$ cat src/rtl/xs3_to_bcd_deser_if.sv
// Digit-link and word-output handshake bundle for the Excess-3 to BCD deserializer.
interface xs3_to_bcd_deser_if #(
  parameter int unsigned DIGITS = 4
);
  localparam int unsigned W = 4 * DIGITS;

  logic         in_valid;
  logic         in_ready;
  logic [3:0]   in_xs3;
  logic         in_last;
  logic         out_valid;
  logic         out_ready;
  logic [W-1:0] out_bcd;
  logic [3:0]   out_ndig;
  logic         out_err;

  // Digit source and word consumer side
  modport master (
    output in_valid, in_xs3, in_last, out_ready,
    input  in_ready, out_valid, out_bcd, out_ndig, out_err
  );

  // Deserializer side
  modport slave (
    input  in_valid, in_xs3, in_last, out_ready,
    output in_ready, out_valid, out_bcd, out_ndig, out_err
  );
endinterface

$ cat src/rtl/xs3_to_bcd_deser.sv
// Digit-serial Excess-3 to packed-BCD deserializer: collects up to DIGITS digits,
// MSD first, into a right-justified BCD word presented on a valid/ready output.
module xs3_to_bcd_deser #(
  parameter int unsigned DIGITS = 4
) (
  input  logic              clk,
  input  logic              rst_n,
  xs3_to_bcd_deser_if.slave bus
);

  localparam int unsigned W     = 4 * DIGITS;
  localparam int unsigned CNT_W = 4;

  typedef enum logic {
    ACCUM = 1'b0,
    HOLD  = 1'b1
  } state_e;

  state_e           state_q, state_d;
  logic             in_ready_q, in_ready_d;
  logic             out_valid_q, out_valid_d;
  logic [W-1:0]     acc_q, acc_d;
  logic [CNT_W-1:0] cnt_q, cnt_d;
  logic             err_q, err_d;
  logic [W-1:0]     bcd_q, bcd_d;
  logic [CNT_W-1:0] ndig_q, ndig_d;
  logic             oerr_q, oerr_d;

  logic             accept;
  logic             consume;
  logic             dig_bad;
  logic [3:0]       dig_dec;
  logic [W-1:0]     acc_nxt;
  logic [CNT_W-1:0] cnt_inc;
  logic             err_nxt;
  logic             word_close;

  assign accept  = bus.in_valid & in_ready_q;
  assign consume = out_valid_q & bus.out_ready;

  // Per-digit decode; illegal codes yield zero and flag the word
  assign dig_bad = (bus.in_xs3 < 4'd3) || (bus.in_xs3 > 4'd12);
  assign dig_dec = dig_bad ? 4'd0 : (bus.in_xs3 - 4'd3);

  // Truncating the concatenation drops the oldest nibble and keeps DIGITS=1 legal
  assign acc_nxt    = W'({acc_q, dig_dec});
  assign cnt_inc    = cnt_q + CNT_W'(1);
  assign err_nxt    = err_q | dig_bad;
  assign word_close = bus.in_last || (cnt_inc == CNT_W'(DIGITS));

  always_comb begin
    state_d = state_q;
    acc_d   = acc_q;
    cnt_d   = cnt_q;
    err_d   = err_q;
    bcd_d   = bcd_q;
    ndig_d  = ndig_q;
    oerr_d  = oerr_q;

    case (state_q)
      ACCUM: begin
        if (accept) begin
          acc_d = acc_nxt;
          cnt_d = cnt_inc;
          err_d = err_nxt;
          if (word_close) begin
            state_d = HOLD;
            bcd_d   = acc_nxt;
            ndig_d  = cnt_inc;
            oerr_d  = err_nxt;
          end
        end
      end
      HOLD: begin
        if (consume) begin
          state_d = ACCUM;
          acc_d   = '0;
          cnt_d   = '0;
          err_d   = 1'b0;
        end
      end
      default: begin
        state_d = ACCUM;
      end
    endcase

    in_ready_d  = (state_d == ACCUM);
    out_valid_d = (state_d == HOLD);
  end

  always_ff @(posedge clk or negedge rst_n) begin
    if (!rst_n) begin
      state_q     <= ACCUM;
      in_ready_q  <= 1'b0;
      out_valid_q <= 1'b0;
      acc_q       <= '0;
      cnt_q       <= '0;
      err_q       <= 1'b0;
      bcd_q       <= '0;
      ndig_q      <= '0;
      oerr_q      <= 1'b0;
    end else begin
      state_q     <= state_d;
      in_ready_q  <= in_ready_d;
      out_valid_q <= out_valid_d;
      acc_q       <= acc_d;
      cnt_q       <= cnt_d;
      err_q       <= err_d;
      bcd_q       <= bcd_d;
      ndig_q      <= ndig_d;
      oerr_q      <= oerr_d;
    end
  end

  assign bus.in_ready  = in_ready_q;
  assign bus.out_valid = out_valid_q;
  assign bus.out_bcd   = bcd_q;
  assign bus.out_ndig  = ndig_q;
  assign bus.out_err   = oerr_q;

endmodule

$ cat src/flat_wrapper.sv
// flat-port wrapper written by rule: the top's interface ports become plain ports
module xs3_to_bcd_deser_flat 
#(
  parameter int unsigned DIGITS = 4
)
  (clk, rst_n, bus_in_valid, bus_in_xs3, bus_in_last, bus_out_ready, bus_in_ready, bus_out_valid, bus_out_bcd, bus_out_ndig, bus_out_err);
  xs3_to_bcd_deser_if #(.DIGITS(DIGITS)) bus_i ();
  input  logic clk;
  input  logic rst_n;
  input wire logic [$bits(bus_i.in_valid)-1:0] bus_in_valid;
  input wire logic [$bits(bus_i.in_xs3)-1:0] bus_in_xs3;
  input wire logic [$bits(bus_i.in_last)-1:0] bus_in_last;
  input wire logic [$bits(bus_i.out_ready)-1:0] bus_out_ready;
  output wire logic [$bits(bus_i.in_ready)-1:0] bus_in_ready;
  output wire logic [$bits(bus_i.out_valid)-1:0] bus_out_valid;
  output wire logic [$bits(bus_i.out_bcd)-1:0] bus_out_bcd;
  output wire logic [$bits(bus_i.out_ndig)-1:0] bus_out_ndig;
  output wire logic [$bits(bus_i.out_err)-1:0] bus_out_err;
  assign bus_i.in_valid = bus_in_valid;
  assign bus_i.in_xs3 = bus_in_xs3;
  assign bus_i.in_last = bus_in_last;
  assign bus_i.out_ready = bus_out_ready;
  assign bus_in_ready = bus_i.in_ready;
  assign bus_out_valid = bus_i.out_valid;
  assign bus_out_bcd = bus_i.out_bcd;
  assign bus_out_ndig = bus_i.out_ndig;
  assign bus_out_err = bus_i.out_err;
  xs3_to_bcd_deser #(.DIGITS(DIGITS)) u_core (.clk(clk), .rst_n(rst_n), .bus(bus_i));
endmodule
$ cat config.mk
export PLATFORM = asap7
export DESIGN_NAME = xs3_to_bcd_deser_flat
export DESIGN_NICKNAME = d
export VERILOG_FILES = /design/src/rtl/xs3_to_bcd_deser_if.sv /design/src/rtl/xs3_to_bcd_deser.sv /design/src/flat_wrapper.sv
export SDC_FILE = /design/constraint.sdc
export NUM_CORES = 1
export LEC_CHECK = 0
export ABC_AREA = 0
export ABC_CLOCK_PERIOD_IN_PS = 430
export BUFFER_PORTS_ARGS = -buffer_cell BUFx2_ASAP7_75t_R
export CAP_MARGIN = 15
export CORE_UTILIZATION = 40
export CORNER = TC
export CTS_BUF_LIST = BUFx2_ASAP7_75t_R BUFx4_ASAP7_75t_R BUFx8_ASAP7_75t_R
export DETAILED_ROUTE_END_ITERATION = 10
export PLACE_DENSITY = 0.69
export SLEW_MARGIN = 20
export SYNTH_ARGS = -nofsm -noshare
export SYNTH_HDL_FRONTEND = slang
export SYNTH_SLANG_ARGS = --single-unit
$ cat constraint.sdc
# times in ps, capacitances in fF
create_clock -name clk -period 430 [get_ports clk]
set_input_delay 64.5 -clock clk [delete_from_list [all_inputs] [get_ports clk]]
set_output_delay 64.5 -clock clk [all_outputs]
set_load 1 [all_outputs]
==> results of run 1 <==
-- state kept, by name (all words and copies together) (netlist names) --
register,cells
u_core.bus.out_err,1
u_core.acc_q,12
u_core.err_q,1
u_core.cnt_q,4
u_core.bus.in_ready,1
u_core.bus.out_ndig,4
u_core.bus.out_bcd,16
u_core.state_q,1
-- critical path: stages (launching register included) --
cell and delay [ps]:
DFFASRHQNx1 96, NOR2x2 30, AO21x2 57, NAND2x2 70, OA31x2 54
-- layout by cell type (no fill, tap or decap) --
cell         netlist  final
NAND2x1            7      7
BUFx2              3     36
AND3x1            16     16
OAI22x1           12     12
INVx1             29     29
DFFASRHQNx1       40     40
AND4x1             3      3
AOI21x1           16     16
NOR2x2             1      1
NAND2x2            1      1
AO22x1             1      1
XNOR2x2            2      2
AND2x2             4      4
INVx2              1      1
BUFx8              0      2
OA31x2             1      1
TIEHIx1            1     40
OA21x2             5      5
AO21x1             9      9
NOR2x1             2      2
AND3x4             1      1
AO21x2             1      1
OR3x1              3      3
OAI21x1            9      9
OA211x2            2      2
-- final cells by class --
| cell class | instances | area, um2 |
|---|---|---|
| Multi-Input combinational cell | 96 | 10.6 |
| Sequential cell | 40 | 15.2 |
| Timing Repair Buffer | 31 | 2.26 |
| Tap cell | 60 | 1.75 |
| Inverter | 30 | 1.33 |
| Tie cell | 40 | 1.75 |
| Fill cell | 391 | 33.8 |
| Clock buffer | 7 | 0.714 |
-- metrics by stage --
step                      hold slack (ps)  instance area, um2  utilization
after CTS                            18.1                33.5        0.498
after global placement               57.1                32.8        0.487
after detailed placement             57.1                32.8        0.487
final                                20.9                33.5        0.498
after global routing                 15.7                33.5        0.498
after floorplan                      43.3                29.8            -
-- worst min path at each step --
stage,from,to,slack [ps],cells past startpoint
4_1_cts,bus_out_ready,u_core.state_q,18,2
2_1_floorplan,rst_n,u_core.acc_q[0],43,0
5_1_grt,bus_out_ready,u_core.state_q,16,2
3_3_place_gp,u_core.acc_q[8],u_core.acc_q[8],57,1
3_5_place_dp,u_core.acc_q[10],u_core.acc_q[10],57,1
6_report,bus_out_ready,u_core.state_q,21,2
-- layer usage --
| metal | part of all wire | wire, um | GRT usage |
|---|---|---|---|
| M7 | 0 | 0 | 0 |
| M6 | 0 | 0 | 0 |
| M5 | 0.025 | 11 | 0.0174 |
| M4 | 0.090 | 40 | 0.0227 |
| M3 | 0.47 | 209 | 0.0993 |
| M2 | 0.41 | 180 | 0.124 |
-- power breakdown --
group	total (W)	internal [W]	switching, W
Clock	0.0000600	0.0000274	0.0000326
Combinational	0.000165	0.0000798	0.0000856
Sequential	0.000211	0.000169	0.0000429
Total	0.000437	0.000276	0.000161
-- cell usage after synthesis, types with 2 or more instances --
| cell type | count |
|---|---|
| AND4x1 | 3 |
| NAND2x1 | 7 |
| XNOR2x2 | 2 |
| OAI21x1 | 9 |
| OR3x1 | 3 |
| BUFx3 | 3 |
| AO21x1 | 9 |
| NOR2x1 | 2 |
| AND3x1 | 16 |
| AND2x2 | 4 |
| INVx1 | 29 |
| AOI21x1 | 16 |
| BUFx4f | 2 |
| BUFx2 | 3 |
| DFFASRHQNx1 | 40 |
| OAI22x1 | 12 |
| BUFx6f | 2 |
| OA21x2 | 5 |
| OA211x2 | 2 |
-- cell families after synthesis --
| logic type | after synthesis |
|---|---|
| AO/OA/AOI/OAI | 56 |
| other | 1 |
| flip-flops | 40 |
| buffers and inverters | 40 |
| AND/OR/NAND/NOR | 38 |
| XOR/XNOR | 2 |
==> results.cfg, run 1 <==
[outcome]
status = complete, no violations

[worst_setup_path]
required_ps = 468
crit_arrival_ps = 368
cp-end-kind = flop
cp_max_fo = 23
rrSetupSlack_ps = 101
endpoint = u_core.bus.out_bcd[2]
startpoint_type = flop
crit_type = reg2reg
rr_startpoint = u_core.cnt_q[0]
r2r_end = u_core.bus.out_bcd[2]
worst-r2r-cell-count = 4
cp-startpoint = u_core.cnt_q[0]

[power]
p_total_w = 0.000437
p_leak_nw = 19.4
powerDensity_nw_per_um2 = 13000
vdd_drop_max_mv = 2.30

[sta]
min_period_ps = 329
max_slew_margin = 0.380
grt_setup_unrepaired = false
worstMarginPinSlew_ps = 198
finalSetupViolCount = 0
finClkSkew_ps = 4.64
tns_ps = 0
fin_ws_ps = 101
finalHoldViolCount = 0
max_freq_mhz = 3040
report.final.slew_viol_count = 0
period_share = 0.766

[layout]
synthToLayoutAreaGrowth_pct = 19.3
drive_above_1_share = 0.234
antenna_cells = 0
fin_cells = 304
fin_nets = 253

[placed_design]
gp_congestion = 0.509
dp_hpwl_um = 318
place_inst = 297
io_buffers = 31
pre_cts_ws_ps = 102

[floorplanning]
die_x_um = 10.4
die_area_um2 = 108
start_util = 0.417
io_pins = 32
core.rowCount = 30
coreArea_um2 = 67.4
die_h_um = 10.4

[route]
drc_errors = 0
drt_iter0_drc = 57
vias = 1746
ant_nets = 0
avgViaCountPerCell = 5.74
wirelength_um = 442
wl_per_cell_um = 1.45
dr.pass1.iters = 4

[cts]
postCtsSetupBuffers = 0
max-clock-path-buffers = 2
cts-root-buf = BUFx2
clock_latency_ps = 52
cts_hold_buffers = 0
clock-sinks = 40
tritoncts = built
cts-htree-levels = 2
cts.clk_slew.worst_paths_ps = 33
ctsResizeCount = 0
cts-buffers-inserted = 5

[logic_synthesis]
synth-main-ff-cell = DFFASRHQNx1
async_reset_ff_frac = 1.00
netlist_area_um2 = 28.1
ys_types = 27
ys_warn_count = 1
synthesis.instances = 177
synthAdderAreaFrac = 0
synth_simple_gate_area_frac = 0.128
synth_compound_area_frac = 0.237
synthXorXnorAreaFrac = 0.0114
ys_top_cells_by_area = DFFASRHQNx1, AOI21x1, OAI22x1
synth_top_cell_by_area = DFFASRHQNx1
ys_seq_area_frac = 0.539
synth_comb_area_leader = compound AO/OA/AOI/OAI gates
ys_seq_elements = 40
synth_area_per_cell_um2 = 0.159
synth_top_area_frac = 0.539

[run]
drv_cap = 0

[global_routing]
grt_pass1_wl_um = 756
grt_pass1_vias = 1627
grt_max_degree = 41
grt-ovfl-total = 0
grt.total_usage = 0.0536

[worst_hold_path]
hold_class = in2reg
No activity file was read; power rests on OpenSTA's default activity.
==> run 2: changes to the inputs <==
Settings changed: ABC_CLOCK_PERIOD_IN_PS 430 to 280, PLACE_DENSITY 0.69 to 0.71.
Clock period 430 ps to 280 ps, I/O delays scaled along.
==> results.cfg, run 2 (synthesis results as in run 1) <==
[global_routing]
grt-ovfl-total = 0
gr-usage-m4 = 0.0242
grt_pass1_vias = 1739
grt-busiest-layer = M2
grt_max_degree = 41
m2_usage = 0.134
globalRoutem3Util = 0.114
grt.total_usage = 0.0591
grt_pass1_wl_um = 822

[placed_design]
io_buffers = 31
gp_congestion = 0.519
place_inst = 306
pre_cts_ws_ps = 30.7
dp_hpwl_um = 359

[route]
drt_iter0_drc = 40
dr.pass1.iters = 2
vias = 1841
ant_nets = 0
drc_errors = 0
avgViaCountPerCell = 5.84
wirelength_um = 485
wl_per_cell_um = 1.54

[sta]
whs_ps = 11.6
max_slew_margin = 0.441
report.final.slew_viol_count = 0
finalSetupViolCount = 0
worstMarginPinSlew_ps = 179
finalHoldViolCount = 0
finClkSkew_ps = 4.95
max_freq_mhz = 3960
tns_ps = 0
period_share = 0.901
min_period_ps = 252
grt_setup_unrepaired = false
fin_ws_ps = 27.7

[floorplanning]
coreArea_um2 = 67.4
start_util = 0.417
die_x_um = 10.4
die_h_um = 10.4
io_pins = 32
die_area_um2 = 108
core.rowCount = 30

[worst_setup_path]
cp-end-kind = flop
cp-startpoint = u_core.cnt_q[1]
cpPeakStageDelay_ps = 76
crit_arrival_ps = 288
rr_startpoint = u_core.cnt_q[1]
cp_max_fo = 14
crit_chain = NOR2x2, AO21x2, NAND2x2, BUFx3, AOI21x1
crit_type = reg2reg
endpoint = u_core.bus.out_bcd[6]
worst-r2r-cell-count = 5
r2r_end = u_core.bus.out_bcd[6]
rrSetupSlack_ps = 28
startpoint_type = flop
required_ps = 316
crit_slowest_cell = DFFASRHQNx1

[layout]
synthToLayoutAreaGrowth_pct = 22.8
final_core_util = 0.513
drive_above_1_share = 0.267
antenna_cells = 0
final_cell_mix = DFFASRHQNx1, TIEHIx1, BUFx2
fin_nets = 263
largest_reg_flops = 16
fin_cells = 315

[cts]
cts-buffers-inserted = 5
tritoncts = built
max-clock-path-buffers = 2
cts-root-buf = BUFx2
clock-sinks = 40
cts-htree-levels = 2
clock_latency_ps = 53
cts.clk_slew.worst_paths_ps = 37

[power]
powerDensity_nw_per_um2 = 20300
vdd_drop_max_mv = 3.86
p_leak_nw = 20.8

[worst_hold_path]
hold_class = in2reg

[run]
drv_cap = 0

[outcome]
status = complete, no violations
[run 2: worst min path at each step]
stage | start | end | slack, ps | cells past startpoint
finish | bus_out_ready | u_core.state_q | 12 | 3
global route | bus_out_ready | u_core.state_q | 8 | 3
CTS | bus_out_ready | u_core.state_q | 10 | 3
detailed placement | u_core.acc_q[8] | u_core.acc_q[8] | 57 | 1
global placement | u_core.acc_q[8] | u_core.acc_q[8] | 57 | 1
floorplan | rst_n | u_core.acc_q[0] | 21 | 0
[run 2: what timing repair did]
item | 4_1_cts | 5_1_grt
hold endpoints to repair | 1 | 0
hold buffers | 1 | 0
gates resized for setup | 0 | 0
setup endpoints to repair | 0 | 0
setup buffers | 0 | 0
[run 2: area by class of cell]
| class | instances | area [um2] |
|---|---|---|
| clock buffers | 7 | 0.714 |
| clock inverters | 1 | 0.0729 |
| fillers | 372 | 32.8 |
| inverters | 30 | 1.33 |
| multi-input cells | 96 | 10.6 |
| flip-flops and latches | 40 | 15.2 |
| well taps | 60 | 1.75 |
| tie cells | 40 | 1.75 |
| repair buffers | 41 | 3.18 |
[run 2: metrics by stage]
stage	power, W	area, um2
6_report	0.000699	34.5
2_1_floorplan	0.000526	29.8
5_1_grt	0.000728	34.5
3_3_place_gp	0.000606	33.7
3_5_place_dp	0.000610	33.7
4_1_cts	0.000705	34.5
[run 2: routing by layer]
metal	up-vias	part of all wire	routed length [um]
M3	107	0.49	238
M2	1016	0.40	193
M6	0	0	0
M4	17	0.080	39
M5	0	0.027	13
M7	-	0	0
M1	701	-	-
[run 2: worst max-delay path: cells and delay by family, from the launching register on]
kind | cells | cell delay, ps
buffers and inverters | 1 | 43
DFF | 1 | 76
AOI/OAI and AO/OA | 2 | 55
and+or+nand+nor | 2 | 57
[run 2: power breakdown]
part / internal, W / switching (W) / total (W)
clock network: 0.0000436 / 0.0000548 / 0.0000983
logic: 0.000137 / 0.000146 / 0.000284
registers: 0.000259 / 0.0000586 / 0.000317
total: 0.000440 / 0.000260 / 0.000699
==> run 3: changes to the inputs <==
Settings changed: REMOVE_ABC_BUFFERS set to 1.
==> results.cfg, run 3 (synthesis results as in run 1) <==
[outcome]
status = complete, no violations

[floorplanning]
start_util = 0.417
die_x_um = 10.4
io_pins = 32
core.rowCount = 30
die_h_um = 10.4
coreArea_um2 = 67.4
die_area_um2 = 108

[worst_setup_path]
cp_max_fo = 17
rrSetupSlack_ps = 27
startpoint_type = flop
cp-startpoint = u_core.state_q
cpPeakStageDelay_ps = 83
crit_slowest_cell = DFFASRHQNx1
r2r_end = u_core.bus.out_bcd[2]
required_ps = 317
rr_startpoint = u_core.state_q
crit_arrival_ps = 289
crit_type = reg2reg
crit_chain = AND3x4, NAND2x2, OA31x2
cp-end-kind = flop
worst-r2r-cell-count = 3

[global_routing]
grt-ovfl-total = 0
grt.total_usage = 0.0547
grt_pass1_wl_um = 770
grt_max_degree = 41
grt_pass1_vias = 1684

[route]
wl_per_cell_um = 1.48
avgViaCountPerCell = 5.76
drc_errors = 0
ant_nets = 0
vias = 1819
dr.pass1.iters = 2
drt_iter0_drc = 31
wirelength_um = 467

[cts]
tritoncts = built
cts-root-buf = BUFx2
clock_latency_ps = 54
cts.clk_slew.worst_paths_ps = 38
max-clock-path-buffers = 2
postCtsSetupBuffers = 0
cts-htree-levels = 2
clock-sinks = 40
cts-buffers-inserted = 5

[layout]
synthToLayoutAreaGrowth_pct = 22.8
drive_above_1_share = 0.270
fillers = 379
final_core_util = 0.513
antenna_cells = 0
largest_reg_flops = 16
final_cell_mix = DFFASRHQNx1, TIEHIx1, BUFx2
fin_nets = 264

[placed_design]
dp_hpwl_um = 349
io_buffers = 31
gp_congestion = 0.521
pre_cts_ws_ps = 37.5

[sta]
whs_ps = 9.55
tns_ps = 0
finalHoldViolCount = 0
min_period_ps = 253
max_freq_mhz = 3960
worstMarginPinSlew_ps = 178
grt_setup_unrepaired = false
period_share = 0.903
fin_ws_ps = 27.2
finClkSkew_ps = 6.35
max_slew_margin = 0.445
report.final.slew_viol_count = 0
finalSetupViolCount = 0

[power]
powerDensity_nw_per_um2 = 20000
clkPwrFrac = 0.130
internal_power_w = 0.000432
p_sw_w = 0.000257
seqPwrFrac = 0.458
vdd_drop_max_mv = 3.61
swShare = 0.373
power_frac_comb = 0.412
p_leak_nw = 20.8

[worst_hold_path]
min-delay-start = bus_out_ready
hold_class = in2reg
holdPathStages = 3
holdPathEnd = u_core.state_q

[run]
drv_cap = 0
==> run 3: cell types whose count changed in the layout (fill, tap and decap cells not counted), sizes merged <==
cell,previous run,this run
BUF,48,49
==> run 3: repair_timing <==
item | CTS | global route
hold endpoints to repair | 1 | 0
gates resized for setup | 0 | 0
hold buffers | 1 | 0
==> run 3: power groups by stage <==
stage / clock network (W) / registers [W] / logic (W)
final: 0.0000894 / 0.000316 / 0.000284
after global routing: 0.0000959 / 0.000321 / 0.000302
after CTS: 0.0000914 / 0.000317 / 0.000288
after detailed placement: 0 / 0.000323 / 0.000287
after global placement: 0 / 0.000322 / 0.000284
after floorplan: 0 / 0.000323 / 0.000183
==> run 3: through the flow <==
| stage | total power, W | std cells | cell area (um2) |
|---|---|---|---|
| after CTS | 0.000696 | 316 | 34.5 |
| final | 0.000690 | 316 | 34.5 |
| after global placement | 0.000606 | 307 | 33.8 |
| after global routing | 0.000719 | 316 | 34.5 |
| after detailed placement | 0.000610 | 307 | 33.8 |
| after floorplan | 0.000506 | 206 | 28.8 |
==> run 3: layer usage <==
layer,vias to the layer above,GRT usage,routed length (um)
M1,703,-,-
M2,1009,0.122,188
M3,89,0.108,235
M4,18,0.0227,34
M5,0,0.0147,9
M6,0,0,0
M7,-,0,0
==> run 3: final cells by class <==
cell class,count,area (um2),share of cell area
clock buffers,7,0.612,0.0177
clock inverters,1,0.0875,0.00253
inverters,30,1.33,0.0384
multi-input cells,96,10.6,0.306
flip-flops and latches,40,15.2,0.439
well taps,60,1.75,0.0507
tie cells,40,1.75,0.0507
repair buffers,42,3.27,0.0946
==> run 3: worst max path at each step <==
stage	to	slack, ps	cells past startpoint
after global routing	u_core.bus.out_bcd[2]	22	3
after floorplan	u_core.bus.out_bcd[2]	-19	4
after global placement	u_core.bus.out_ndig[1]	40	5
final	u_core.bus.out_bcd[2]	27	3
after CTS	u_core.bus.out_bcd[2]	29	3
after detailed placement	u_core.bus.out_bcd[2]	38	3
==> run 3: worst max-delay path: cells and delay by family, from the launching register on <==
family / cells / cell delay [ps]
and+or+nand+nor: 2 / 97
DFF: 1 / 83
AOI/OAI and AO/OA: 1 / 49
